**src/rtl/leve_axir_arb.sv**
```systemverilog
`default_nettype none
// ============================================================================
// Module   : leve_axir_arb
// Purpose  : Two-to-one AXI read-channel arbiter. Requester 0 (instruction
//            burst buffer) and requester 1 (load/store unit) share one read
//            initiator port. A grant covers a whole burst, from the AR
//            handshake to the R beat carrying RLAST. Fairness is round-robin.
//            Only one transaction is outstanding at a time, so no ID routing
//            is needed.
// Ports    : CLK, RSTn (asynchronous, active-low)
//            S0_* / S1_*  requester-side AR and R channels
//            M_*          memory-side AR and R channels
//            GNT          one-hot current owner (00 = none)
//            BUSY         high whenever a burst is being served
// Revision : 1.0  initial release
// ============================================================================
module leve_axir_arb #(
  parameter int ADDR_W = 64,
  parameter int DATA_W = 64,
  parameter int LEN_W  = 8
) (
  input  logic              CLK,
  input  logic              RSTn,
  // requester 0 (ifetch)
  input  logic              S0_ARVALID,
  output logic              S0_ARREADY,
  input  logic [ADDR_W-1:0] S0_ARADDR,
  input  logic [1:0]        S0_ARBURST,
  input  logic [LEN_W-1:0]  S0_ARLEN,
  output logic              S0_RVALID,
  input  logic              S0_RREADY,
  output logic [DATA_W-1:0] S0_RDATA,
  output logic              S0_RLAST,
  // requester 1 (data)
  input  logic              S1_ARVALID,
  output logic              S1_ARREADY,
  input  logic [ADDR_W-1:0] S1_ARADDR,
  input  logic [1:0]        S1_ARBURST,
  input  logic [LEN_W-1:0]  S1_ARLEN,
  output logic              S1_RVALID,
  input  logic              S1_RREADY,
  output logic [DATA_W-1:0] S1_RDATA,
  output logic              S1_RLAST,
  // memory side
  output logic              M_ARVALID,
  input  logic              M_ARREADY,
  output logic [ADDR_W-1:0] M_ARADDR,
  output logic [1:0]        M_ARBURST,
  output logic [LEN_W-1:0]  M_ARLEN,
  input  logic              M_RVALID,
  output logic              M_RREADY,
  input  logic [DATA_W-1:0] M_RDATA,
  input  logic              M_RLAST,
  // status
  output logic [1:0]        GNT,
  output logic              BUSY
);

  localparam logic [1:0] ST_IDLE = 2'd0;
  localparam logic [1:0] ST_ADDR = 2'd1;
  localparam logic [1:0] ST_DATA = 2'd2;

  logic [1:0] state_q, state_d;
  logic [1:0] gnt_q, gnt_d;
  logic       pri_q, pri_d;     // requester favoured on a tie
  logic       sel1;             // granted requester is 1

  assign sel1 = gnt_q[1];

  // --------------------------------------------------------------------------
  // State register
  // --------------------------------------------------------------------------
  always_ff @(posedge CLK or negedge RSTn) begin
    if (!RSTn) begin
      state_q <= ST_IDLE;
      gnt_q   <= 2'b00;
      pri_q   <= 1'b0;
    end else begin
      state_q <= state_d;
      gnt_q   <= gnt_d;
      pri_q   <= pri_d;
    end
  end

  // --------------------------------------------------------------------------
  // Next-state logic
  // --------------------------------------------------------------------------
  always_comb begin
    state_d = state_q;
    gnt_d   = gnt_q;
    pri_d   = pri_q;
    case (state_q)
      ST_IDLE: begin
        if (S0_ARVALID || S1_ARVALID) begin
          state_d = ST_ADDR;
          if (S0_ARVALID && S1_ARVALID)
            gnt_d = pri_q ? 2'b10 : 2'b01;
          else
            gnt_d = S1_ARVALID ? 2'b10 : 2'b01;
        end
      end
      ST_ADDR: begin
        if (M_ARVALID && M_ARREADY)
          state_d = ST_DATA;
      end
      ST_DATA: begin
        if (M_RVALID && M_RREADY && M_RLAST) begin
          state_d = ST_IDLE;
          gnt_d   = 2'b00;
          // The loser of this burst is favoured next: if 0 owned it, favour 1.
          pri_d   = gnt_q[0];
        end
      end
      default: begin
        state_d = ST_IDLE;
        gnt_d   = 2'b00;
      end
    endcase
  end

  // --------------------------------------------------------------------------
  // Output logic: pure routing gated by state and owner
  // --------------------------------------------------------------------------
  always_comb begin
    M_ARVALID  = 1'b0;
    M_ARADDR   = sel1 ? S1_ARADDR  : S0_ARADDR;
    M_ARBURST  = sel1 ? S1_ARBURST : S0_ARBURST;
    M_ARLEN    = sel1 ? S1_ARLEN   : S0_ARLEN;
    M_RREADY   = 1'b0;
    S0_ARREADY = 1'b0;
    S1_ARREADY = 1'b0;
    S0_RVALID  = 1'b0;
    S1_RVALID  = 1'b0;
    S0_RLAST   = 1'b0;
    S1_RLAST   = 1'b0;
    // Data is broadcast; only the owner's RVALID qualifies it.
    S0_RDATA   = M_RDATA;
    S1_RDATA   = M_RDATA;
    case (state_q)
      ST_ADDR: begin
        // A requester dropping ARVALID early simply leaves M_ARVALID low.
        M_ARVALID  = sel1 ? S1_ARVALID : S0_ARVALID;
        S0_ARREADY = gnt_q[0] & M_ARREADY;
        S1_ARREADY = gnt_q[1] & M_ARREADY;
      end
      ST_DATA: begin
        M_RREADY  = sel1 ? S1_RREADY : S0_RREADY;
        S0_RVALID = gnt_q[0] & M_RVALID;
        S1_RVALID = gnt_q[1] & M_RVALID;
        S0_RLAST  = gnt_q[0] & M_RLAST;
        S1_RLAST  = gnt_q[1] & M_RLAST;
      end
      default: ;
    endcase
  end

  assign GNT  = gnt_q;
  assign BUSY = (state_q != ST_IDLE);

endmodule
`default_nettype wire

```
**config.mk**
```make
export PLATFORM = asap7
export DESIGN_NAME = leve_axir_arb
export DESIGN_NICKNAME = d
export VERILOG_FILES = /design/src/rtl/leve_axir_arb.sv
export SDC_FILE = /design/constraint.sdc
export NUM_CORES = 1
export LEC_CHECK = 0
export BUFFER_PORTS_ARGS = -buffer_cell BUFx3_ASAP7_75t_R
export CAP_MARGIN = 10
export CORE_AREA = 1 1 14 14.2
export CORNER = BC
export DETAILED_ROUTE_END_ITERATION = 10
export DIE_AREA = 0 0 15 15.2
export PLACE_DENSITY = 0.56
export SYNTH_ARGS = -nofsm -noshare
export SYNTH_HDL_FRONTEND = slang
export SYNTH_SLANG_ARGS = --single-unit
```
**constraint.sdc**
```tcl
# times in ps, capacitances in fF
create_clock -name CLK -period 170 [get_ports CLK]
set_input_delay 51 -clock CLK [delete_from_list [all_inputs] [get_ports CLK]]
set_output_delay 51 -clock CLK [all_outputs]
set_load 1 [all_outputs]
```
Word level (Yosys, flattened, before mapping):

Cells that the tools add are included.
Widths: inputs -> output; s select.

* input port bits: 221
* output and inout port bits: 213
* flip-flop bits (word level): 5
* word-level logic and storage cells: 47

* multiplexer cells: 22
* bitwise gates (word level): 7
* eq/ne operators: 5
* reduce and logical (&&, ||, !) cells: 10

Operators by type and width (number)
* $mux 64: 1
* $mux 2: 8
* $pmux 2 s3: 2
* $mux 1: 10
* $mux 8: 1
* $and 1x1->1: 6
* $ne 2x2->1 const B: 3
* $reduce_and 3->1: 2
* $logic_and 1x1->1: 4
* $eq 2x1->1 const B: 1
* $eq 2x2->1 const B: 1
* $logic_not 2->1: 1
* $reduce_and 2->1: 1
* $reduce_bool 2->1: 1
* $logic_or 1x1->1: 1
* $not 1->1: 1

Depth between registers and ports, before layout:

Gate-level depths: netlist of the first run.

* depth after elaboration: 6
* depth in mapped cells: 5
* gate-level depth less buffers: 4

Least setup slack after synthesis of the first run:

No wires, ideal clock.

* path type: reg2out
* start point: register gnt_q[1] (netlist: GNT[1])
* end point: output port M_ARADDR[10]
* stages on the path, launching flop included: 5
* path buffers: 2
* data required time: 119.0 ps
* path slack: -4.5 ps
* data arrival time: 123.5 ps
* cells stage by stage: DFFASRHQNx1 BUFx3 BUFx3 AND2x2 AO21x1

* cells in the longest elaborated chain, start to end: 1

RTL lines
* start, declared: RTL line 64 `logic [1:0] gnt_q, gnt_d;`
* start signal, assigned: RTL line 80 `gnt_q <= gnt_d;`
* $mux 64: RTL line 126 `M_ARADDR = sel1 ? S1_ARADDR : S0_ARADDR;`
* end, declared: RTL line 47 `output logic [ADDR_W-1:0] M_ARADDR,`

Every way passes these cells.

Worst setup path in the final report of the first run:

* start point: register gnt_q[1] (netlist: GNT[1])
* end point: output port S1_RLAST

* cells in the longest elaborated chain, start to end: 2

RTL lines
* $and 1x1->1: RTL line 151 `S1_RLAST = gnt_q[1] & M_RLAST;`
* $mux 1: RTL line 139 `case (state_q)`
* end, declared: RTL line 43 `output logic S1_RLAST,`

Every way passes these cells.

==> results of run 1 <==
worst max-delay path, cell delays in order, from the launching register on:
cell and delay [ps]:
DFFASRHQNx1 44, BUFx6f 22, INVx8 10, BUFx12f 15
AND3x1 20, AND2x2 15, BUFx3 12
per-layer routing:
layer	vias to the layer above	track usage, %	share of wire (%)	wire, um
M1	1237	-	-	-
M2	1397	11.29	31	387
M3	315	11.74	41	523
M4	275	2.920	12	146
M5	73	3.478	13	166
M6	0	2.326	3.5	45
M7	-	0	0	0
layout make-up:
| cell class | instances | share of cell area, % |
|---|---|---|
| clock buffers | 4 | 0.7654 |
| repair buffers | 278 | 53.93 |
| flip-flops and latches | 5 | 3.827 |
| tie cells | 5 | 0.4416 |
| multi-input cells | 181 | 34.65 |
| inverters | 5 | 0.7359 |
| well taps | 96 | 5.652 |
timing repair:
| item | 4_1_cts | 5_1_grt |
|---|---|---|
| pin swaps | 27 | 12 |
| setup buffers | 10 | 6 |
| setup endpoints to repair | 90 | 88 |
| gates cloned | 10 | 0 |
| gates resized for setup | 47 | 7 |
sequential cells by signal (all words and copies together) (netlist names):
register / cells
state_q: 2
pri_q: 1
GNT: 2
through the flow:
step	std cells	util, %	TNS [ps]	instance area [um2]	hold slack (ps)
after floorplan	341	-	-105.5	30.14	34.10
after detailed placement	547	26.41	-1508	44.37	45.42
after CTS	571	29.18	-4038	49.00	10.56
after global placement	547	26.41	-1372	44.37	44.29
after global routing	574	29.49	-4516	49.53	10.62
final	574	29.49	-3983	49.53	10.66
cell families after synthesis:
family	after synthesis	synth area share [%]
AOI/OAI and AO/OA	85	26.24
buffers and inverters	150	37.88
DFF	5	6.523
other	1	0.1505
and+or+nand+nor	96	29.20
path summary, 6_finish.rpt:
| path | startpoint | end | cells after the start |
|---|---|---|---|
| worst max-delay path | GNT[1] | S1_RLAST | 6 |
| worst min-delay path | RSTn | state_q[0] | 1 |
| worst max register to register | GNT[1] | state_q[1] | 7 |
| worst min register to register | pri_q | pri_q | 1 |
| max in group asynchronous | RSTn | GNT[0] | 1 |
| min in group CLK | M_ARREADY | state_q[1] | 2 |
synthesized netlist by cell type:
cell         number  share of area (%)
INVx4             1               0.30
AO21x1           78                 23
AOI21x1           2               0.80
INVx2             1               0.20
AND2x2           81                 24
TIEHIx1           1               0.15
AO21x2            1               0.35
NAND2x1           4                1.2
NAND2x2           1               0.50
BUFx3            11                3.3
INVx1             3               0.45
BUFx2           134                 34
DFFASRHQNx1       5                6.5
AND3x1            6                1.8
AO32x1            4                1.6
NOR2x1            3               0.90
AND4x2            1               0.40
layout by cell type (no fill, tap or decap), drive strengths merged:
cell | Yosys | final
TIEHI | 1 | 5
AND3 | 6 | 6
BUF | 145 | 282
AO21 | 79 | 79
INV | 5 | 5
NAND2 | 5 | 5
NOR2 | 3 | 3
AND2 | 81 | 81
AOI21 | 2 | 2
AND4 | 1 | 1
DFFASRHQN | 5 | 5
AO32 | 4 | 4
report_power, final:
part	internal, W	total [W]	leakage (nW)	switching, W
clock network	0.0000492	0.0000669	0.272	0.0000176
registers	0.0000738	0.0000922	0.582	0.0000184
logic	0.00119	0.00187	36.0	0.000675
total	0.00131	0.00202	36.8	0.000712
==> results, run 1 <==
- The footprint of the flip-flops and latches is 1.895 um2.
- The clock insertion delay at the later pin of the skew report is 33 ps.
- After the first detailed-routing iteration, the DRC count stood at 52.
- The mean post-synth cell area is 0.08623 um2.
- The critical path class is register to primary output.
- The final reports fail on setup timing.
- The detail route stage leaves a number of antenna-violating nets equal to 0.
- At the pin with the least slew margin, the transition time is 32.03 ps.
- Summing internal, switching and leakage power gives 0.002025 W.
- The number of top-level pins is 434.
- For the final database, setup skew stands at about 0.57 ps.
- The arrival time of the worst setup path is 174 ps.
- The clock transition time at the flip-flop clock pins of the worst setup and hold paths is 8 ps.
- The number of rows in the core area is 48.
- The count of buffers added on input and output ports is 241.
- The total iterations of the first detailed-routing run is 4.
- The first global-routing pass estimated 1821 um of wire.
- The part of the Yosys area used for sequential elements is 6.523%.
- The total number of H-tree levels is 1.
- The die covers 228.0 um2.
- At the end of the flow, the number of nets in the layout was 700.
- The number of clock buffers added by TritonCTS is 3.
- The total track usage is 6.248%.
- The run finished, with violations left.
- The peak supply drop is a little over 0.006 V.
- The total overflow left after global routing is 0.
- The congestion estimate from routability-driven global placement came to approximately 0.57.
- The tree built by TritonCTS fans out to 5 sinks.
- In this run the worst hold path is classified as primary input to asynchronous set/reset pin.
- Fill cells in the final layout number around 760.
- Of the cells placed in the final design, the portion with a size suffix greater than 1 is between 70% and 80%.
- After layout, the worst setup slack is -55.40 ps.
- Timing analysis after detailed placement gives a worst setup slack of -28.02 ps.
- Setup repair after global routing could not meet its margin everywhere.
- After floorplanning, the core was sized to cover 168.0 um2.
- The worst setup path is launched from a register.
- The synthesized design contains 5 register bits.
- The clock tree root buffer cell is BUFx4.
- The repair_antennas step left the layout with diodes totalling 0.
- In this run the static leakage power is 36.85 nW.
- The total power divided by cell area is 40890 nW/um2.
- The worst pin sits at a relative slew slack of approximately nine tenths.
- The total standard cell area after synthesis is 29.06 um2.
- The final setup violation count is 85.
- Measured along the y axis, the die boundary spans 15.20 um.
- The total count of hold-check failures in the final report came to 0.
- Along the worst path, the maximum fanout reaches 6.
- The capturing element type of the critical path is a primary output.
- The number of buffers added to fix hold violations after cts is 0.
- The post-synthesis cell type count is 17.
- The largest net degree at the start of global routing is 21.
- The routed via count is 3297.
- The count of maximum capacitance violations is 0.
- TritonCTS built the clock tree.
- The number of max-slew violations in the final report is 0.
- Setup slack on the worst reg-to-reg path comes out at -2 ps.
- In the routed layout, each cell is associated on average with a via count of 5.744.
- The chip width is 15 um.
- The initial standard-cell utilization of the core is 17.30%.
- The cell count after synthesis is 337.
- Relative to the synthesized area, the layout overhead comes to 70.45%.
- After layout, the minimum clock period comes to between 200 and 250 ps.
- STA puts the critical path data required time at 119 ps.
- Detailed placement finished with a half-perimeter wire length of ~1000 um.
- Derived from the worst setup path, the maximum achievable clock frequency is 4.437 GHz.
- The maximum buffer depth of the clock tree is 2.
- After detailed routing, the average wire length per cell comes to 2.209 um.
- Wires add up to 1268 um.
- The number of design rule violations left after detail routing is 0.
- The warning count from the yosys run is 1.
- The area taken by multi-input logic gates is between 15 and 20 um2.
- The via count of the first global-routing pass is 3595.
- Of the available clock period, the critical path in the final layout requires 132.6%.
(Power assumes the default switching activity.)
==> run 2: changes to the inputs <==
--- a/config.mk
+++ b/config.mk
@@ -7,11 +7,11 @@
 export LEC_CHECK = 0
 export BUFFER_PORTS_ARGS = -buffer_cell BUFx3_ASAP7_75t_R
 export CAP_MARGIN = 10
-export CORE_AREA = 1 1 14 14.2
+export CORE_AREA = 1 1 13.8 14
 export CORNER = BC
 export DETAILED_ROUTE_END_ITERATION = 10
-export DIE_AREA = 0 0 15 15.2
-export PLACE_DENSITY = 0.56
+export DIE_AREA = 0 0 14.8 15
+export PLACE_DENSITY = 0.57
 export SYNTH_ARGS = -nofsm -noshare
 export SYNTH_HDL_FRONTEND = slang
 export SYNTH_SLANG_ARGS = --single-unit
==> run 2 against run 1 <==
Net effect:
- the run still ends with setup timing unresolved
- core utilization grew 1.3 points
- count of clock-buffer cells in the layout is the same
- non-clock buffer count shrank 5
- critical path depth is the same
- sequential share of layout area is essentially flat
- design area grew 0.65%
- final cell count shrank 1.2%
- power shrank 1.2%
- clock skew shrank 0.055 ps
- via count shrank 0.21%
- hold slack gained 0.096 ps
- sequential power grew 6.2%
==> results, run 2 (synthesis gave the netlist of run 1 again) <==
- Critical path cell sequence: BUFx6f -> BUFx6f -> AND2x4 -> AO21x1 -> AND2x2 -> BUFx3 (was BUFx6f -> INVx8 -> BUFx12f -> AND3x1 -> AND2x2 -> BUFx3).
- The fmax is 4.491 GHz (was 4.437 GHz).
- The wire length per cell is 2.000 um (was 2.209 um).
- The switching power is 0.0007000 W (was 0.0007115 W).
- The most common library cell in the layout ignoring fill and taps is BUFx3 (unchanged).
- The largest stage delay on the critical path is 44 ps (about the same).
- Commonest cells after routing, fill and taps aside: 254 x BUFx3, 78 x AO21x1, 41 x AND2x4 (was 253 x BUFx3, 78 x AO21x1, 67 x AND2x2).
- The count of nets left with antenna violations after detail routing is 0 (unchanged).
- The sum of overflow across all layers after global routing is 0 (unchanged).
- The number of design rule violations left after detail routing is 0 (unchanged).
- The half-perimeter wire length after placement is 939.9 um (was 1008 um).
- The chip width came to 14.80 um (was 15 um).
- The slowest stage cell on the critical path is DFFASRHQNx1 (unchanged).
- The depth of the worst register-to-register path came to 7 (unchanged).
- The minimum setup slack among reg-to-reg paths is -0.2 ps (was -2 ps).
- The worst slew slack as a fraction of its limit is 87.25% (was 89.99%).
- The M4 wirelength from detailed routing is 187 um (was 146 um).
- The cell-internal power is 0.001300 W (was 0.001313 W).
- The total count of hold-check failures in the final report is 0 (unchanged).
- The die span in y was 15 um (was 15.20 um).
- The setup skew after layout was 0.5166 ps (was 0.5716 ps).
- The final setup TNS was -4004 ps (was -3983 ps).
- The via count of the first global-routing pass came to 3369 (was 3595).
- The number of cells on the critical path came to 6 (unchanged).
- The clock tree root buffer cell is BUFx4 (unchanged).
- The maximum buffer depth of the clock tree is 2 (unchanged).
- The average vias per placed instance is 5.802 (was 5.744).
- The switching portion of total power was 35.00% (was 35.14%).
- The time the worst path needs with I/O delays and setup came to 222.6 ps (was 225.4 ps).
- The signed area change from the synthesized netlist to the final layout is 71.55% (was 70.45%).
- The routed via count is 3290 (was 3297).
- The number of clock sinks is 5 (unchanged).
- The post-route standard cell area excluding fillers is 49.85 um2 (was 49.53 um2).
- The cell family with the largest share of critical-path delay is buffers and inverters (unchanged).
- The total power is 0.002000 W (was 0.002025 W).
- The total number of H-tree levels is 1 (unchanged).
- The initial standard-cell utilization of the core is 17.97% (was 17.30%).
- The peak supply drop was 0.007976 V (was 0.006201 V).
- The logic gate share of total power was 91.8% (was 92.1%).
- The CTS tree is done (unchanged).
- The M3 layer usage reported by global route is 9.484% (was 11.74%).
- The M3 layer wire length in the routed design is 428 um (was 523 um).
- The leakage power summed over all cells came to 38.13 nW (was 36.85 nW).
- The critical-path maximum fanout is 4 (was 6).
- The endpoint of the most critical setup path was M_ARVALID (was S1_RLAST).
- The minimum hold slack is 10.75 ps (was 10.66 ps).
- The clock insertion delay at the later pin of the skew report is 33 ps (about the same).
- The routability-driven placement congestion ratio was 0.5389 (was 0.5658).
- The largest net degree at the start of global routing is 36 (was 21).
- The class of the tightest hold or removal check is primary input to asynchronous set/reset pin (unchanged).
- The arrival time of the worst setup path was 172 ps (was 174 ps).
- The capturing element type of the critical path is a primary output (unchanged).
- The post-layout net count was 695 (was 700).
- The post-detailed-routing wire length is 1134 um (was 1268 um).
- The startpoint of the lowest-slack register-to-register path is GNT[1] (unchanged).
- The start point of the critical path is GNT[1] (unchanged).
- The total track usage is 5.595% (was 6.248%).
- Setup repair after global routing missed its margin: true (unchanged).
- The M2 routing resource usage after global routing is 9.303% (was 11.29%).
- The area of placed instances is 44.19 um2 (was 44.37 um2).
- Failing checks: setup timing (unchanged).
- The most crowded layer after global routing is M3 (unchanged).
- The critical path startpoint category is a register (unchanged).
- The critical path class is register to primary output (unchanged).
- The share of cells above drive strength 1 came to 76.96% (was 77.62%).
- The total power divided by cell area is 40130 nW/um2 (was 40890 nW/um2).
- The number of rows in the core area came to 47 (was 48).
- The clock transition time at the flip-flop clock pins of the worst setup and hold paths is 8 ps (about the same).
- The post-route M2 wirelength was 324 um (was 387 um).
- The data required time at the worst endpoint was 119 ps (about the same).
- The clock network fraction of total power is 3.3% (about the same).
- The final setup violation count is 85 (unchanged).
- The measured slew at the worst slew-check pin is 40.81 ps (was 32.03 ps).
- The number of I/O port buffers is 241 (unchanged).
- The number of max-slew violations in the final report is 0 (unchanged).
- The M4 layer usage reported by global route is 3.754% (was 2.920%).
- The count of maximum capacitance violations is 0 (unchanged).
- The placeable core region is 161.7 um2 (was 168.0 um2).
- The DRC violation total after the first TritonRoute iteration was 30 (was 52).
- The first-pass GRT wire length came to 1609 um (was 1821 um).
- The reg-to-reg critical path endpoint is state_q[1] (unchanged).
- The setup slack after layout is -52.65 ps (was -55.40 ps).
- The number of top-level pins came to 434 (unchanged).
- The total die area is 222.0 um2 (was 228.0 um2).
- The number of diodes is 0 (unchanged).
- The cell that appears most often on the critical path is BUFx6f.
- The total iterations of the first detailed-routing run is 2 (was 4).
- The number of buffers inserted during clock tree synthesis is 3 (unchanged).
- The sequential cell fraction of total power came to 4.9% (was 4.6%).
- The number of buffer and inverter instances along the worst setup path is 3 (was 4).
- Outcome: finished, violations left (unchanged).
- The fraction of the cycle the final worst path needs came to 131.0% (was 132.6%).
-- run 2: changes by cell type in the layout (fill, tap and decap cells not counted), sizes merged --
| cell | delta |
|---|---|
| BUF | -5 |
-- run 2: how the worst min path moves through the flow --
stage,from,to,slack (ps)
finish,RSTn,state_q[0],11
global route,RSTn,state_q[0],10
CTS,RSTn,state_q[0],10
detailed placement,pri_q,pri_q,44
global placement,pri_q,pri_q,44
floorplan,RSTn,GNT[0],34
-- run 2: metrics by stage --
stage	util, %	setup slack [ps]	instances
after floorplan	-	-3.330	341
final	30.82	-52.65	567
after global placement	27.33	-23.21	545
after detailed placement	27.33	-25.29	545
after global routing	30.82	-57.21	567
after CTS	29.26	-53.80	559
-- run 2: metal layers --
layer,part of all wire [%],up-vias
M6,3.0,0
M2,29,1437
M7,0,-
M4,16,245
M5,14,73
M1,-,1227
M3,38,308
-- run 2: area by class of cell --
class / count / area [um2]
clock buffer: 4 / 0.3791
fill: 762 / 111.9
inverter: 5 / 0.3645
multi-input combinational: 181 / 18.52
sequential: 5 / 1.895
tap: 94 / 2.741
tie: 5 / 0.2187
timing repair buffer: 273 / 25.73
-- run 2: what timing repair did --
action	4_1_cts	5_1_grt
gates resized for setup	39	37
pin swaps	37	39
setup buffers	6	5
cloned	4	4
setup endpoints to repair	85	88
hold buffers	0	0
-- run 2: power groups by stage --
stage	Clock, W	Sequential [W]	Combinational, W
floorplan	0	0.0000971	0.000964
global placement	0	0.0000988	0.00148
detailed placement	0	0.0000990	0.00148
CTS	0.0000676	0.0000983	0.00170
global route	0.0000699	0.0000990	0.00191
finish	0.0000668	0.0000979	0.00184
==> run 3: changes to the inputs <==
--- a/config.mk
+++ b/config.mk
@@ -9,8 +9,10 @@
 export CAP_MARGIN = 10
 export CORE_AREA = 1 1 13.8 14
 export CORNER = BC
+export CTS_BUF_LIST = BUFx8_ASAP7_75t_R
 export DETAILED_ROUTE_END_ITERATION = 10
 export DIE_AREA = 0 0 14.8 15
+export GPL_ROUTABILITY_DRIVEN = 0
 export PLACE_DENSITY = 0.57
 export SYNTH_ARGS = -nofsm -noshare
 export SYNTH_HDL_FRONTEND = slang
==> run 3 against run 2 <==
Net effect:
- the flow still finishes with violations (setup timing)
- critical path depth stayed put
- power is 2.1% higher
- global-route usage hardly changed
- maximum frequency is 1.2% higher
- flip-flop and latch count stayed put
- clock skew hardly changed
- die area stayed put
- clock power is 53% higher
- critical path type unchanged
- critical endpoint unchanged
- largest cell class unchanged
- highest routed layer unchanged
==> results, run 3 (synthesis gave the netlist of run 1 again) <==
- The initial standard-cell utilization of the core is 17.97% (unchanged).
- The number of max-slew violations in the final report is 0 (unchanged).
- The measured slew at the worst slew-check pin is 40.76 ps (was 40.81 ps).
- The number of fill cells in the layout is 755 (was 762).
- Commonest cells after routing, fill and taps aside: 255 x BUFx3, 78 x AO21x1, 41 x AND2x4 (was 254 x BUFx3, 78 x AO21x1, 41 x AND2x4).
- The total count of hold-check failures in the final report came to 0 (unchanged).
- The total power divided by cell area came to 40720 nW/um2 (was 40130 nW/um2).
- The maximum buffer depth of the clock tree is 2 (unchanged).
- The utilization after layout is 31.00% (was 30.82%).
- The count of maximum capacitance violations is 0 (unchanged).
- The number of rows in the core area came to 47 (unchanged).
- The setup slack after layout is -50.00 ps (was -52.65 ps).
- The total number of H-tree levels is 1 (unchanged).
- The chip width is 14.80 um (unchanged).
- The number of buffers added to fix hold violations after cts was 0 (unchanged).
- The final setup violation count was 84 (was 85).
- The clock insertion delay at the later pin of the skew report is 31 ps (was 33 ps).
- The count of nets left with antenna violations after detail routing is 0 (unchanged).
- The M4 wirelength from detailed routing is 192 um (was 187 um).
- The total iterations of the first detailed-routing run is 3 (was 2).
- The final setup TNS is -3783 ps (was -4004 ps).
- The share of cells above drive strength 1 is 76.79% (was 76.96%).
- The average vias per placed instance is 5.831 (was 5.802).
- The arrival time of the worst setup path is 169 ps (was 172 ps).
- The clock tree root buffer cell was BUFx8 (was BUFx4).
- The post-detailed-routing wire length is 1135 um (was 1134 um).
- The capturing element type of the critical path was a primary output (unchanged).
- The total die area is 222.0 um2 (unchanged).
- The M3 layer wire length in the routed design is 429 um (was 428 um).
- The number of clock sinks is 5 (unchanged).
- The fmax is 4.545 GHz (was 4.491 GHz).
- The most common library cell in the layout ignoring fill and taps is BUFx3 (unchanged).
- The peak supply drop was 0.009227 V (was 0.007976 V).
- Failing checks: setup timing (unchanged).
- The post-route M2 wirelength is 318 um (was 324 um).
- The DRC violation total after the first TritonRoute iteration came to 30 (unchanged).
- The fraction of the cycle the final worst path needs is 129.4% (was 131.0%).
- The number of buffers inserted during clock tree synthesis came to 3 (unchanged).
- The number of I/O port buffers came to 241 (unchanged).
- The largest net degree at the start of global routing is 36 (unchanged).
- The class of the tightest hold or removal check is primary input to asynchronous set/reset pin (unchanged).
- The setup skew after layout is 0.5253 ps (was 0.5166 ps).
- The count of non-filler cells in the finished layout was 568 (was 567).
- The number of top-level pins came to 434 (unchanged).
- The post-layout net count is 696 (was 695).
- The time the worst path needs with I/O delays and setup is 220.0 ps (was 222.6 ps).
- The number of design rule violations left after detail routing is 0 (unchanged).
- The leakage power summed over all cells came to 38.41 nW (was 38.13 nW).
- The total track usage is 5.614% (was 5.595%).
- The CTS tree is done (unchanged).
- The routed via count came to 3312 (was 3290).
- The clock transition time at the flip-flop clock pins of the worst setup and hold paths came to 7 ps (was 8 ps).
- The first-pass GRT wire length was 1612 um (was 1609 um).
- The half-perimeter wire length after placement is 939.9 um (unchanged).
- The total placed cells including tap cells is 545 (unchanged).
- The critical path startpoint category is a register (unchanged).
- The sum of overflow across all layers after global routing is 0 (unchanged).
- The placeable core region is 161.7 um2 (unchanged).
- Outcome: finished, violations left (unchanged).
- The footprint of the flip-flops and latches is 1.895 um2 (unchanged).
- The critical-path maximum fanout is 4 (unchanged).
- The signed area change from the synthesized netlist to the final layout was 72.50% (was 71.55%).
- The number of diodes is 0 (unchanged).
- The worst slew slack as a fraction of its limit is 87.26% (was 87.25%).
- The minimum hold slack is 13.34 ps (was 10.75 ps).
- The data required time at the worst endpoint was 119 ps (about the same).
- The critical path class is register to primary output (unchanged).
- The area taken by multi-input logic gates is 18.52 um2 (unchanged).
- The wire length per cell is 1.998 um (was 2.000 um).
- The die span in y came to 15 um (unchanged).
- The via count of the first global-routing pass is 3370 (was 3369).
- Setup repair after global routing missed its margin: true (unchanged).
==> run 3: cell types whose count changed in the layout (fill, tap and decap cells not counted) <==
cell,change
BUFx4,-3
BUFx8,+3
BUFx2,-1
BUFx3,+1
INVx1,+1
==> run 3: worst paths after layout <==
path | from | end | slack (ps) | cells past startpoint
worst max-delay path | GNT[1] | M_ARVALID | -50 | 6
min in group CLK | M_ARREADY | state_q[1] | 38 | 2
worst max register to register | GNT[1] | state_q[1] | 0.01 | 7
max in group asynchronous | RSTn | GNT[0] | 147 | 1
worst min-delay path | RSTn | state_q[0] | 13 | 1
worst min register to register | pri_q | pri_q | 45 | 1
==> run 3: stage by stage <==
stage / power [W] / cell area, um2 / worst slack [ps]
after global routing: 0.002120 / 50.13 / -54.24
after CTS: 0.001894 / 47.43 / -50.91
after floorplan: 0.001061 / 30.14 / -3.330
after detailed placement: 0.001579 / 44.19 / -25.29
after global placement: 0.001575 / 44.19 / -23.21
final: 0.002041 / 50.13 / -50.00
==> run 3: cell type report <==
class                   instances  share of cell area (%)
well taps                      94                   5.468
tie cells                       5                  0.4363
inverters                       5                  0.7272
clock inverters                 1                 0.08726
multi-input cells             181                   36.94
repair buffers                274                   51.51
flip-flops and latches          5                   3.781
clock buffers                   3                   1.047
==> run 3: repair_timing <==
item / in CTS / in global routing
endpoints found under the setup margin: 84 / 88
setup buffers: 5 / 7
cloned: 4 / 4
hold endpoints to repair: 0 / 0
gates resized for setup: 39 / 37
pin swaps: 37 / 39
==> run 3: report_power, final <==
group | total (W) | leakage, nW | switching, W | internal [W]
combinational | 0.00184 | 37.4 | 0.000659 | 0.00118
clock | 0.000102 | 0.473 | 0.0000211 | 0.0000806
sequential | 0.0000987 | 0.582 | 0.0000247 | 0.0000739
total | 0.00204 | 38.4 | 0.000705 | 0.00134
==> run 3: critical path: stages (launching register included) <==
cell         delay [ps]
DFFASRHQNx1          44
BUFx6f               20
BUFx6f               14
AND2x4               13
AO21x1               17
AND2x2               16
BUFx3                12
==> run 3: layer usage <==
metal,part of all wire [%],track usage [%]
M7,0,0
M6,3.0,1.954
M5,14,4.386
M4,17,3.754
M3,38,9.498
M2,28,9.336
